==> src/rtl/fetch_decode_ctrl.sv <==
// fetch_decode_ctrl
// -----------------------------------------------------------------------------
// Multi-cycle controller for the 8-bit accumulator datapath. It sits right
// after the IR/PC registers, watches the opcode field IR[7:5], and drives every
// load enable and mux select in the datapath. Each instruction runs as
// FETCH -> DECODE -> one EXECUTE state. IN waits for the user's enter
// handshake. HALT is a sink that only reset can leave.
//
// Ports
//    clock        system clock, rising edge
//    reset        asynchronous active-high reset, forces START
//    IR           opcode bits IR[7:5]
//    Aeq0         accumulator is zero
//    Apos         accumulator is strictly positive (signed)
//    enter        user input-valid handshake
//    IRload       IR register load enable
//    PCload       PC register load enable
//    JMPmux       PC source select (0 = PC+1, 1 = IR[4:0])
//    Meminst      memory address select (1 = PC, 0 = IR[4:0])
//    MemWr        memory write strobe
//    Asel         accumulator source (00 ALU, 01 input, 10 memory)
//    Aload        accumulator load enable
//    Sub          ALU subtract select
//    Halt         high while halted
//    state        current state code, for debug
//    instr_count  retired-instruction counter (only with CTRL_INSTR_COUNT_EN)
//
// Optional feature macro: CTRL_INSTR_COUNT_EN
//    When defined, the 8-bit instr_count output and its counter are added.
// -----------------------------------------------------------------------------
module fetch_decode_ctrl #(
   parameter int OP_WIDTH    = 3,
   parameter int STATE_WIDTH = 4
) (
   input  logic                   clock,
   input  logic                   reset,
   input  logic [OP_WIDTH-1:0]    IR,
   input  logic                   Aeq0,
   input  logic                   Apos,
   input  logic                   enter,
   output logic                   IRload,
   output logic                   PCload,
   output logic                   JMPmux,
   output logic                   Meminst,
   output logic                   MemWr,
   output logic [1:0]             Asel,
   output logic                   Aload,
   output logic                   Sub,
   output logic                   Halt,
`ifdef CTRL_INSTR_COUNT_EN
   output logic [STATE_WIDTH-1:0] state,
   output logic [7:0]             instr_count
`else
   output logic [STATE_WIDTH-1:0] state
`endif
);

   // The EXECUTE codes are 8 + opcode. This lets the debug port be read
   // directly as "which instruction is executing".
   typedef enum logic [STATE_WIDTH-1:0] {
      sStart = STATE_WIDTH'(0),
      sFetch = STATE_WIDTH'(1),
      sDecode = STATE_WIDTH'(2),
      sLoad = STATE_WIDTH'(8),
      sStore = STATE_WIDTH'(9),
      sAdd = STATE_WIDTH'(10),
      sSub = STATE_WIDTH'(11),
      sIn = STATE_WIDTH'(12),
      sJz = STATE_WIDTH'(13),
      sJpos = STATE_WIDTH'(14),
      sHalt = STATE_WIDTH'(15)
   } ctrlState_t;

   ctrlState_t stateReg;
   ctrlState_t nextState;

   // State register. Reset takes effect immediately, so the controller
   // abandons any instruction it is running.
   always_ff @(posedge clock or posedge reset) begin
      if (reset) begin
         stateReg <= sStart;
      end else begin
         stateReg <= nextState;
      end
   end

   // Next-state logic and output decode. Outputs depend only on the state,
   // except for three gating terms: enter gates Aload in IN, Aeq0 gates
   // PCload in JZ, and Apos gates PCload in JPOS. This means the branch
   // decision and the input capture happen in the same single cycle. An
   // unknown opcode sends the controller to HALT rather than running garbage.
   // Any unused state code falls back to START with all outputs off.
   always_comb begin
      nextState = sStart;
      IRload    = 1'b0;
      PCload    = 1'b0;
      JMPmux    = 1'b0;
      Meminst   = 1'b0;
      MemWr     = 1'b0;
      Asel      = 2'b00;
      Aload     = 1'b0;
      Sub       = 1'b0;
      Halt      = 1'b0;
      case (stateReg)
         sStart: begin
            nextState = sFetch;
         end
         sFetch: begin
            IRload    = 1'b1;
            PCload    = 1'b1;
            Meminst   = 1'b1;
            nextState = sDecode;
         end
         sDecode: begin
            case (IR)
               OP_WIDTH'(0): nextState = sLoad;
               OP_WIDTH'(1): nextState = sStore;
               OP_WIDTH'(2): nextState = sAdd;
               OP_WIDTH'(3): nextState = sSub;
               OP_WIDTH'(4): nextState = sIn;
               OP_WIDTH'(5): nextState = sJz;
               OP_WIDTH'(6): nextState = sJpos;
               default:      nextState = sHalt;
            endcase
         end
         sLoad: begin
            Asel      = 2'b10;
            Aload     = 1'b1;
            nextState = sFetch;
         end
         sStore: begin
            MemWr     = 1'b1;
            nextState = sFetch;
         end
         sAdd: begin
            Aload     = 1'b1;
            nextState = sFetch;
         end
         sSub: begin
            Sub       = 1'b1;
            Aload     = 1'b1;
            nextState = sFetch;
         end
         sIn: begin
            Asel      = 2'b01;
            Aload     = enter;
            nextState = enter ? sFetch : sIn;
         end
         sJz: begin
            JMPmux    = 1'b1;
            PCload    = Aeq0;
            nextState = sFetch;
         end
         sJpos: begin
            JMPmux    = 1'b1;
            PCload    = Apos;
            nextState = sFetch;
         end
         sHalt: begin
            Halt      = 1'b1;
            nextState = sHalt;
         end
         default: begin
            nextState = sStart;
         end
      endcase
   end

   assign state = stateReg;

`ifdef CTRL_INSTR_COUNT_EN
   logic execExit;

   // An instruction retires on the edge that leaves its EXECUTE state.
   // IN retires only when enter is high. HALT never retires.
   always_comb begin
      execExit = 1'b0;
      case (stateReg)
         sLoad, sStore, sAdd, sSub, sJz, sJpos: execExit = 1'b1;
         sIn:                                   execExit = enter;
         default:                               execExit = 1'b0;
      endcase
   end

   // Retired-instruction counter. It wraps naturally at 8 bits.
   always_ff @(posedge clock or posedge reset) begin
      if (reset) begin
         instr_count <= 8'd0;
      end else if (execExit) begin
         instr_count <= instr_count + 8'd1;
      end
   end
`endif

endmodule

==> config.mk <==
export PLATFORM = asap7
export DESIGN_NAME = fetch_decode_ctrl
export DESIGN_NICKNAME = d
export VERILOG_FILES = /design/src/rtl/fetch_decode_ctrl.sv
export SDC_FILE = /design/constraint.sdc
export NUM_CORES = 1
export LEC_CHECK = 0
export ABC_AREA = 1
export BUFFER_PORTS_ARGS = -buffer_cell BUFx2_ASAP7_75t_R
export CORE_AREA = 0.5 0.5 4.6 4.8
export CORNER = BC
export CTS_CLUSTER_SIZE = 14
export DETAILED_ROUTE_END_ITERATION = 7
export DIE_AREA = 0 0 5.1 5.3
export PLACE_DENSITY = 0.68
export RECOVER_POWER = 50
export SYNTH_ARGS = -nofsm -noshare
export SYNTH_HDL_FRONTEND = slang
export SYNTH_SLANG_ARGS = --single-unit
==> constraint.sdc <==
# times in ps, capacitances in fF
create_clock -name clock -period 270 [get_ports clock]
set_input_delay 54 -clock clock [delete_from_list [all_inputs] [get_ports clock]]
set_output_delay 54 -clock clock [all_outputs]
set_load 0.5 [all_outputs]
==> results of run 1 <==
## through the flow
stage          setup slack (ps)  hold slack, ps  utilization [%]
2_1_floorplan              85.1            49.3                -
3_3_place_gp               69.0            63.3             52.8
3_5_place_dp               67.0            63.4             52.8
4_1_cts                    39.8            31.6             54.1
5_1_grt                    30.6            31.7             53.3
6_report                   36.6            31.4             53.3
## routing by layer
metal,track usage [%],vias up,share of wire [%]
M7,0,-,0
M6,0,0,0
M5,3.83,0,6.9
M4,1.59,15,8.8
M3,11.1,38,51
M2,11.3,236,32
M1,-,199,-
## power groups by stage
| stage | clock [mW] | combinational [mW] | sequential, mW |
|---|---|---|---|
| 3_3_place_gp | 0 | 0.147 | 0.0667 |
| 2_1_floorplan | 0 | 0.123 | 0.0601 |
| 6_report | 0.0230 | 0.141 | 0.0647 |
| 4_1_cts | 0.0230 | 0.147 | 0.0664 |
| 3_5_place_dp | 0 | 0.147 | 0.0667 |
| 5_1_grt | 0.0244 | 0.149 | 0.0659 |
## area by class of cell
class                   count  area (um2)  share of cell area (%)
inverters                   9       0.539                    6.17
repair buffers             21        1.53                    17.5
flip-flops and latches      4        1.52                    17.3
well taps                  30       0.875                    10.0
clock buffers               3       0.219                    2.50
tie cells                   4       0.175                    2.00
multi-input cells          34        3.89                    44.5
## final timing paths
| path | from | to | slack, ps |
|---|---|---|---|
| max in group asynchronous | reset | state[3]$_DFF_PP0_ | 229 |
| min reg2reg | state[3]$_DFF_PP0_ | state[0]$_DFF_PP0_ | 65 |
| max reg2reg | state[1]$_DFF_PP0_ | state[2]$_DFF_PP0_ | 106 |
| max | state[1]$_DFF_PP0_ | PCload | 37 |
| min | reset | state[0]$_DFF_PP0_ | 31 |
| min in group clock | IR[1] | state[1]$_DFF_PP0_ | 43 |
## cells by family after synthesis
family / count (synthesis) / synth area share (%)
flops: 4 / 23.9
simple gates: 27 / 49.0
compound gates: 7 / 14.3
other cells: 1 / 0.690
buf+inv: 11 / 12.2
## cells in the mapped netlist (2+ instances only)
cell type	number
NAND2x1	7
NOR2x2	6
INVx1	5
AND2x2	4
DFFASRHQNx1	4
NAND2x2	4
AOI21x1	2
NAND3x1	2
NOR2x1	2
OAI21x1	2
## worst max-delay path: cells and delay by family, from the launching register on
family | cells | cell delay, ps
buffers and inverters | 2 | 27
DFF | 1 | 70
and+or+nand+nor | 3 | 57
==> flow_metrics.tcl, run 1 <==
set metrics [dict create \
    grt_overflow 0 \
    p_int_mw 0.116 \
    cts_sinks 4 \
    grt_max_degree 7 \
    die_y_um 5.30 \
    place_area_um2 8.66 \
    avgSynthCellArea_um2 0.127 \
    ir_drop_v 0.00598 \
    post-route-min-period_ps 233 \
    drtAntennaViolNets 0 \
    finalHoldViolations 0 \
    cp-start-kind "flip-flop" \
    fin_skew_ps 0.832 \
    htree_levels 1 \
    cp_common_cell "NAND2x1" \
    end_kind "output pin" \
    synth-main-ff-cell "DFFASRHQNx1" \
    seq_power_share_pct 28.3 \
    wl_m3_um 52 \
    cts-resized-gates 0 \
    grtUsageTotal_pct 5.69 \
    async_flop_share_pct 100 \
    fp.coreArea_um2 16.4 \
    hpwl_um 90.5 \
    p_leak_nw 4.66 \
    ios 22 \
    drc_errors 0 \
    hp-class "input pin to asynchronous set/reset pin" \
    netlist_area_um2 6.34 \
    pwr-share-clk_pct 10.1 \
    row_count 15 \
    synth_cell_types 22 \
    fillerInstances 118 \
    setup_viol 0 \
    arrival_ps 179 \
    p_sw_share_pct 49.4 \
    reg2regPathDepth 5 \
    first_pass_iters 2 \
    critPathMaxStageDelay_ps 70 \
    status "completed" \
    instances_no_fill 105 \
    powerDensity_nw_per_um2 26100 \
    m2Wirelength_um 33 \
    wire_per_inst_um 0.971 \
    critPathRequiredTime_ps 216 \
    clock_latency_ps 25 \
    antennaDiodeCount 0 \
    synthCells 50 \
    ys_seq_area_share_pct 23.9 \
    grt_pass1_wl_um 178 \
    cap_violations 0 \
    routed_wl_um 102 \
    port_buffers 21 \
    initial_core_util_pct 38.7 \
    die_w_um 5.10 \
    rsz0062_at_grt "false" \
    yosysWarnings 1 \
    p_total_mw 0.228 \
    vias 488 \
    maxSlewViolCount 0 \
    tns_ps 0 \
    cts_tree "built" \
    cts_hold_buf 0 \
    crit_chain "INVx6 -> NAND2x1 -> OR4x1 -> NAND2x1 -> BUFx2" \
    drt_iter0_drc 9 \
    drive_gt1_share_pct 53.3 \
    fmax_mhz 4290 \
    dieArea_um2 27.0 \
    largest_reg_flops 4 \
    combPwrFrac_pct 61.6 \
    ys_ff_latch 4 \
    numCtsBuffers 3 \
    layout_worst_path_cycle_share_pct 86.4 \
    layout_commonest_cell "BUFx2" \
    slowest_stage "DFFASRHQNx1" \
    grt_pass1_vias 510 \
    route.m4.wl_um 9 \
    crit_type "flip-flop to output pin" \
    vias_per_cell 4.65 \
    slew_headroom_pct 76.7 \
    most-common-layout-cells "BUFx2 (24), NAND2x1 (8), INVx1 (6)" \
    place_inst 102 \
    tightest_slew_ps 74.4 \
    p_sw_mw 0.113 \
    path_clk_slew_ps 7 \
    clk_path_buf_depth 2 \
    gp_congestion 0.472 \
    postCtsSetupBuffers 0 \
    netlist_top_cells_area "DFFASRHQNx1 (24%), NOR2x2 (14%), NAND2x1 (9.7%)" \
    root_buffer "BUFx2" \
    stdcell_area_um2 8.75 \
    synth_top_area_share_pct 23.9 \
    yosysTopAreaCell "DFFASRHQNx1" \
    nNetsFinal 85 \
    critPathMaxFanout 4 \
    area_growth_pct 37.9 \
]
(Power assumes the default switching activity.)
==> run 2: changes to the inputs <==
--- a/config.mk
+++ b/config.mk
@@ -6,13 +6,12 @@
 export NUM_CORES = 1
 export LEC_CHECK = 0
 export ABC_AREA = 1
-export BUFFER_PORTS_ARGS = -buffer_cell BUFx2_ASAP7_75t_R
 export CORE_AREA = 0.5 0.5 4.6 4.8
 export CORNER = BC
 export CTS_CLUSTER_SIZE = 14
 export DETAILED_ROUTE_END_ITERATION = 7
 export DIE_AREA = 0 0 5.1 5.3
-export PLACE_DENSITY = 0.68
+export DONT_BUFFER_PORTS = 1
 export RECOVER_POWER = 50
 export SYNTH_ARGS = -nofsm -noshare
 export SYNTH_HDL_FRONTEND = slang
==> constraint.sdc (replaced) <==
# times in ps, capacitances in fF
create_clock -name clock -period 210 [get_ports clock]
set_input_delay 42 -clock clock [delete_from_list [all_inputs] [get_ports clock]]
set_output_delay 42 -clock clock [all_outputs]
set_load 0.5 [all_outputs]
==> flow_metrics.tcl, run 2 (same netlist as run 1, synthesis figures left out) <==
set metrics [dict create \
    r2r-end "state[2]$_DFF_PP0_" \
    post-route-min-period_ps 202 \
    setup_viol 0 \
    pre_cts_slack_ps 33.0 \
    initial_core_util_pct 38.7 \
    seq_area_um2 1.52 \
    r2r-start "state[1]$_DFF_PP0_" \
    vias_per_cell 4.85 \
    p_int_mw 0.121 \
    combPwrFrac_pct 55.9 \
    layout_commonest_cell "NAND2x1" \
    rsz0062_at_grt "false" \
    m2Wirelength_um 35 \
    seq_power_share_pct 32.7 \
    first_pass_iters 2 \
    arrival_ps 160 \
    critPathRequiredTime_ps 168 \
    ir_drop_v 0.00791 \
    wire_per_inst_um 1.19 \
    critPathMaxStageDelay_ps 69 \
    slew_headroom_pct 75.8 \
    rrSetupSlack_ps 53 \
    pwr-share-clk_pct 11.4 \
    layout_worst_path_cycle_share_pct 96.3 \
    cts_sinks 4 \
    tightest_slew_ps 77.5 \
    stdcell_area_um2 7.28 \
    cts_hold_buf 0 \
    end_kind "output pin" \
    route.m4.wl_um 12 \
    crit_start "state[1]$_DFF_PP0_" \
    crit_chain "INVx6 -> NAND2x2 -> OR4x1 -> NAND2x1" \
    grt_overflow 0 \
    antennaDiodeCount 0 \
    hp-class "input pin to asynchronous set/reset pin" \
    drt_iter0_drc 1 \
    p_sw_share_pct 53.5 \
    p_total_mw 0.259 \
    grtUsageTotal_pct 5.13 \
    place_area_um2 7.13 \
    cts-resized-gates 0 \
    crit_type "flip-flop to output pin" \
    grt_max_degree 7 \
    largest_reg_flops 4 \
    most-common-layout-cells "NAND2x1 (7), INVx1 (6), NOR2x2 (5)" \
    fillerInstances 105 \
    nNetsFinal 64 \
    die_y_um 5.30 \
    area_growth_pct 14.7 \
    gp_congestion 0.481 \
    wl_m3_um 44 \
    path_clk_slew_ps 7 \
    ios 22 \
    clk_path_buf_depth 2 \
    cap_violations 0 \
    cp-start-kind "flip-flop" \
    utilization_pct 44.4 \
    fp.coreArea_um2 16.4 \
    powerDensity_nw_per_um2 35600 \
    die_w_um 5.10 \
    drc_errors 0 \
    endpoint "PCload" \
    finalHoldViolations 0 \
    cts_tree "built" \
    drive_gt1_share_pct 37.0 \
    reg2regPathDepth 5 \
    port_buffers 0 \
    tns_ps 0 \
    maxSlewViolCount 0 \
    p_sw_mw 0.139 \
    row_count 15 \
    numCtsBuffers 3 \
    critPathMaxFanout 4 \
    status "completed" \
    root_buffer "BUFx2" \
    clock_latency_ps 25 \
    p_leak_nw 3.63 \
    multiInputGateArea_um2 3.95 \
    fin_ws_ps 7.67 \
    htree_levels 1 \
    postCtsSetupBuffers 0 \
    hpwl_um 91.1 \
    slowest_stage "DFFASRHQNx1" \
    dieArea_um2 27.0 \
    grt_pass1_vias 430 \
    fin_skew_ps 0.904 \
    fmax_mhz 4940 \
    routed_wl_um 100 \
    drtAntennaViolNets 0 \
    grt_pass1_wl_um 168 \
    vias 407 \
]
[run 2: cell count changes in the layout (fill, tap and decap cells not counted)]
cell	before	now
NAND2x2	3	4
BUFx2	24	3
NAND2x1	8	7
[run 2: worst min path at each step]
stage,from,cells after the start,endpoint
after floorplan,reset,1,state[0]$_DFF_PP0_
after global placement,reset,1,state[0]$_DFF_PP0_
after detailed placement,reset,1,state[0]$_DFF_PP0_
after CTS,reset,1,state[1]$_DFF_PP0_
after global routing,reset,1,state[1]$_DFF_PP0_
final,reset,1,state[1]$_DFF_PP0_
[run 2: per-stage QoR]
step                hold slack, ps  std cells
global route                  7.02         84
detailed placement            39.5         81
finish                        8.09         84
CTS                           7.84         84
floorplan                     37.3         53
global placement              39.6         81
[run 2: area by class of cell]
| cell class | instances | share of cell area [%] |
|---|---|---|
| clock buffer | 3 | 3.01 |
| inverter | 9 | 7.41 |
| multi-input combinational | 34 | 54.3 |
| sequential | 4 | 20.8 |
| tap | 30 | 12.0 |
| tie | 4 | 2.40 |
[run 2: critical path: cells and delay by family, from the launching register on]
family / cells / cell delay [ps]
AND/OR/NAND/NOR: 3 / 50
flip-flops: 1 / 69
buffers and inverters: 1 / 15
[run 2: power by group through the flow]
stage               sequential [mW]  clock, mW  combinational [mW]
floorplan                    0.0773          0               0.158
global placement             0.0860          0               0.150
detailed placement           0.0861          0               0.151
CTS                          0.0857     0.0300               0.151
global route                 0.0867     0.0314               0.153
finish                       0.0848     0.0296               0.145
[run 2: routing by layer]
metal  vias to the layer above  GRT usage, %  share of wire (%)
M1                         157             -                  -
M2                         205          11.0                 35
M3                          37          9.30                 44
M4                           8          1.77                 12
M5                           0          3.33                7.0
M6                           0             0                  0
M7                           -             0                  0
==> run 3: changes to the inputs <==
--- a/config.mk
+++ b/config.mk
@@ -6,12 +6,15 @@
 export NUM_CORES = 1
 export LEC_CHECK = 0
 export ABC_AREA = 1
-export CORE_AREA = 0.5 0.5 4.6 4.8
+export CELL_PAD_IN_SITES_DETAIL_PLACEMENT = 1
+export CELL_PAD_IN_SITES_GLOBAL_PLACEMENT = 2
+export CORE_MARGIN = 0.5
+export CORE_UTILIZATION = 31
 export CORNER = BC
 export CTS_CLUSTER_SIZE = 14
 export DETAILED_ROUTE_END_ITERATION = 7
-export DIE_AREA = 0 0 5.1 5.3
 export DONT_BUFFER_PORTS = 1
+export PLACE_DENSITY_LB_ADDON = 0.1
 export RECOVER_POWER = 50
 export SYNTH_ARGS = -nofsm -noshare
 export SYNTH_HDL_FRONTEND = slang
==> flow_metrics.tcl, run 3 (same netlist as run 1, synthesis figures left out) <==
set metrics [dict create \
    setup_viol 0 \
    grt_overflow 0 \
    place_area_um2 7.28 \
    clk_path_buf_depth 2 \
    cp-start-kind "flip-flop" \
    gp_congestion 0.474 \
    maxSlewViolCount 0 \
    nNetsFinal 65 \
    layout_commonest_cell "NAND2x1" \
    largest_reg_flops 4 \
    first_pass_iters 2 \
    drtAntennaViolNets 0 \
    hpwl_um 108 \
    htree_levels 1 \
    ir_drop_v 0.00650 \
    cap_violations 0 \
    tns_ps 0 \
    cts_tree "built" \
    initial_core_util_pct 32.8 \
    die_w_um 5.52 \
    critPathMaxFanout 4 \
    critPathRequiredTime_ps 168 \
    row_count 16 \
    crit_type "flip-flop to output pin" \
    grtUsageTotal_pct 5.44 \
    cts_sinks 4 \
    arrival_ps 160 \
    drt_iter0_drc 4 \
    post-route-min-period_ps 202 \
    grt_pass1_vias 487 \
    fillerInstances 129 \
    area_growth_pct 16.8 \
    p_leak_nw 3.68 \
    fin_skew_ps 0.782 \
    status "completed" \
    clock_latency_ps 24 \
    most-common-layout-cells "NAND2x1 (7), INVx1 (6), NOR2x2 (5)" \
    finalHoldViolations 0 \
    path_clk_slew_ps 7 \
    end_kind "output pin" \
    vias 400 \
    root_buffer "BUFx2" \
    die_y_um 5.52 \
    utilization_pct 38.3 \
    hp-class "input pin to asynchronous set/reset pin" \
    grt_pass1_wl_um 198 \
    seq_area_um2 1.52 \
    cts-resized-gates 0 \
    dieArea_um2 30.5 \
    ios 22 \
    stdcell_area_um2 7.41 \
    antennaDiodeCount 0 \
    routed_wl_um 117 \
    multiInputGateArea_um2 3.95 \
    cts_hold_buf 0 \
    grt_max_degree 7 \
    slew_headroom_pct 76.7 \
    drc_errors 0 \
    numCtsBuffers 3 \
    layout_worst_path_cycle_share_pct 96.2 \
    port_buffers 0 \
    tightest_slew_ps 74.7 \
    postCtsSetupBuffers 0 \
    reg2regPathDepth 5 \
    vias_per_cell 4.60 \
    powerDensity_nw_per_um2 35700 \
    drive_gt1_share_pct 38.2 \
    wire_per_inst_um 1.34 \
    rsz0062_at_grt "false" \
    fp.coreArea_um2 19.4 \
    fmax_mhz 4950 \
]
[run 3: where the power goes]
part | internal [mW] | switching (mW) | total, mW
clock network | 0.0187 | 0.0102 | 0.0289
logic | 0.0605 | 0.0914 | 0.152
registers | 0.0442 | 0.0393 | 0.0835
[run 3: per-layer routing]
| metal | share of wire (%) | routed length, um | GRT usage [%] | vias up |
|---|---|---|---|---|
| M7 | 0 | 0 | 0 | - |
| M6 | 0 | 0 | 0 | 0 |
| M5 | 5.1 | 6 | 3.20 | 0 |
| M4 | 9.4 | 11 | 1.62 | 10 |
| M3 | 48 | 56 | 11.1 | 31 |
| M2 | 36 | 42 | 10.7 | 200 |
| M1 | - | - | - | 159 |
[run 3: path summary, 6_finish.rpt]
kind                                      end  slack, ps          startpoint
setup / recovery                       PCload          8  state[1]$_DFF_PP0_
hold / removal             state[3]$_DFF_PP0_          8               reset
setup reg to reg           state[0]$_DFF_PP0_         48  state[0]$_DFF_PP0_
hold reg to reg            state[0]$_DFF_PP0_         67  state[3]$_DFF_PP0_
max in group asynchronous  state[0]$_DFF_PP0_        194               reset
min in group clock         state[0]$_DFF_PP0_         19               IR[0]
[run 3: per-stage QoR]
| step | worst slack (ps) | power, mW | cells | hold slack [ps] |
|---|---|---|---|---|
| 2_1_floorplan | 37.1 | 0.236 | 53 | 37.3 |
| 3_3_place_gp | 33.7 | 0.243 | 84 | 39.6 |
| 3_5_place_dp | 31.9 | 0.245 | 84 | 39.6 |
| 4_1_cts | 5.17 | 0.274 | 87 | 8.20 |
| 5_1_grt | 2.24 | 0.278 | 87 | 6.87 |
| 6_report | 7.92 | 0.264 | 87 | 7.97 |
[run 3: worst max-delay path, stage by stage, from the launching register on]
cell and delay, ps:
DFFASRHQNx1 70, INVx6 15, NAND2x2 12, OR4x1 28, NAND2x1 10
[run 3: layout make-up]
type | instances | area share, %
clock buffer | 3 | 2.95
inverter | 9 | 7.28
multi-input combinational | 34 | 53.3
sequential | 4 | 20.5
tap | 32 | 12.6
tie | 4 | 2.36
timing repair buffer | 1 | 0.984
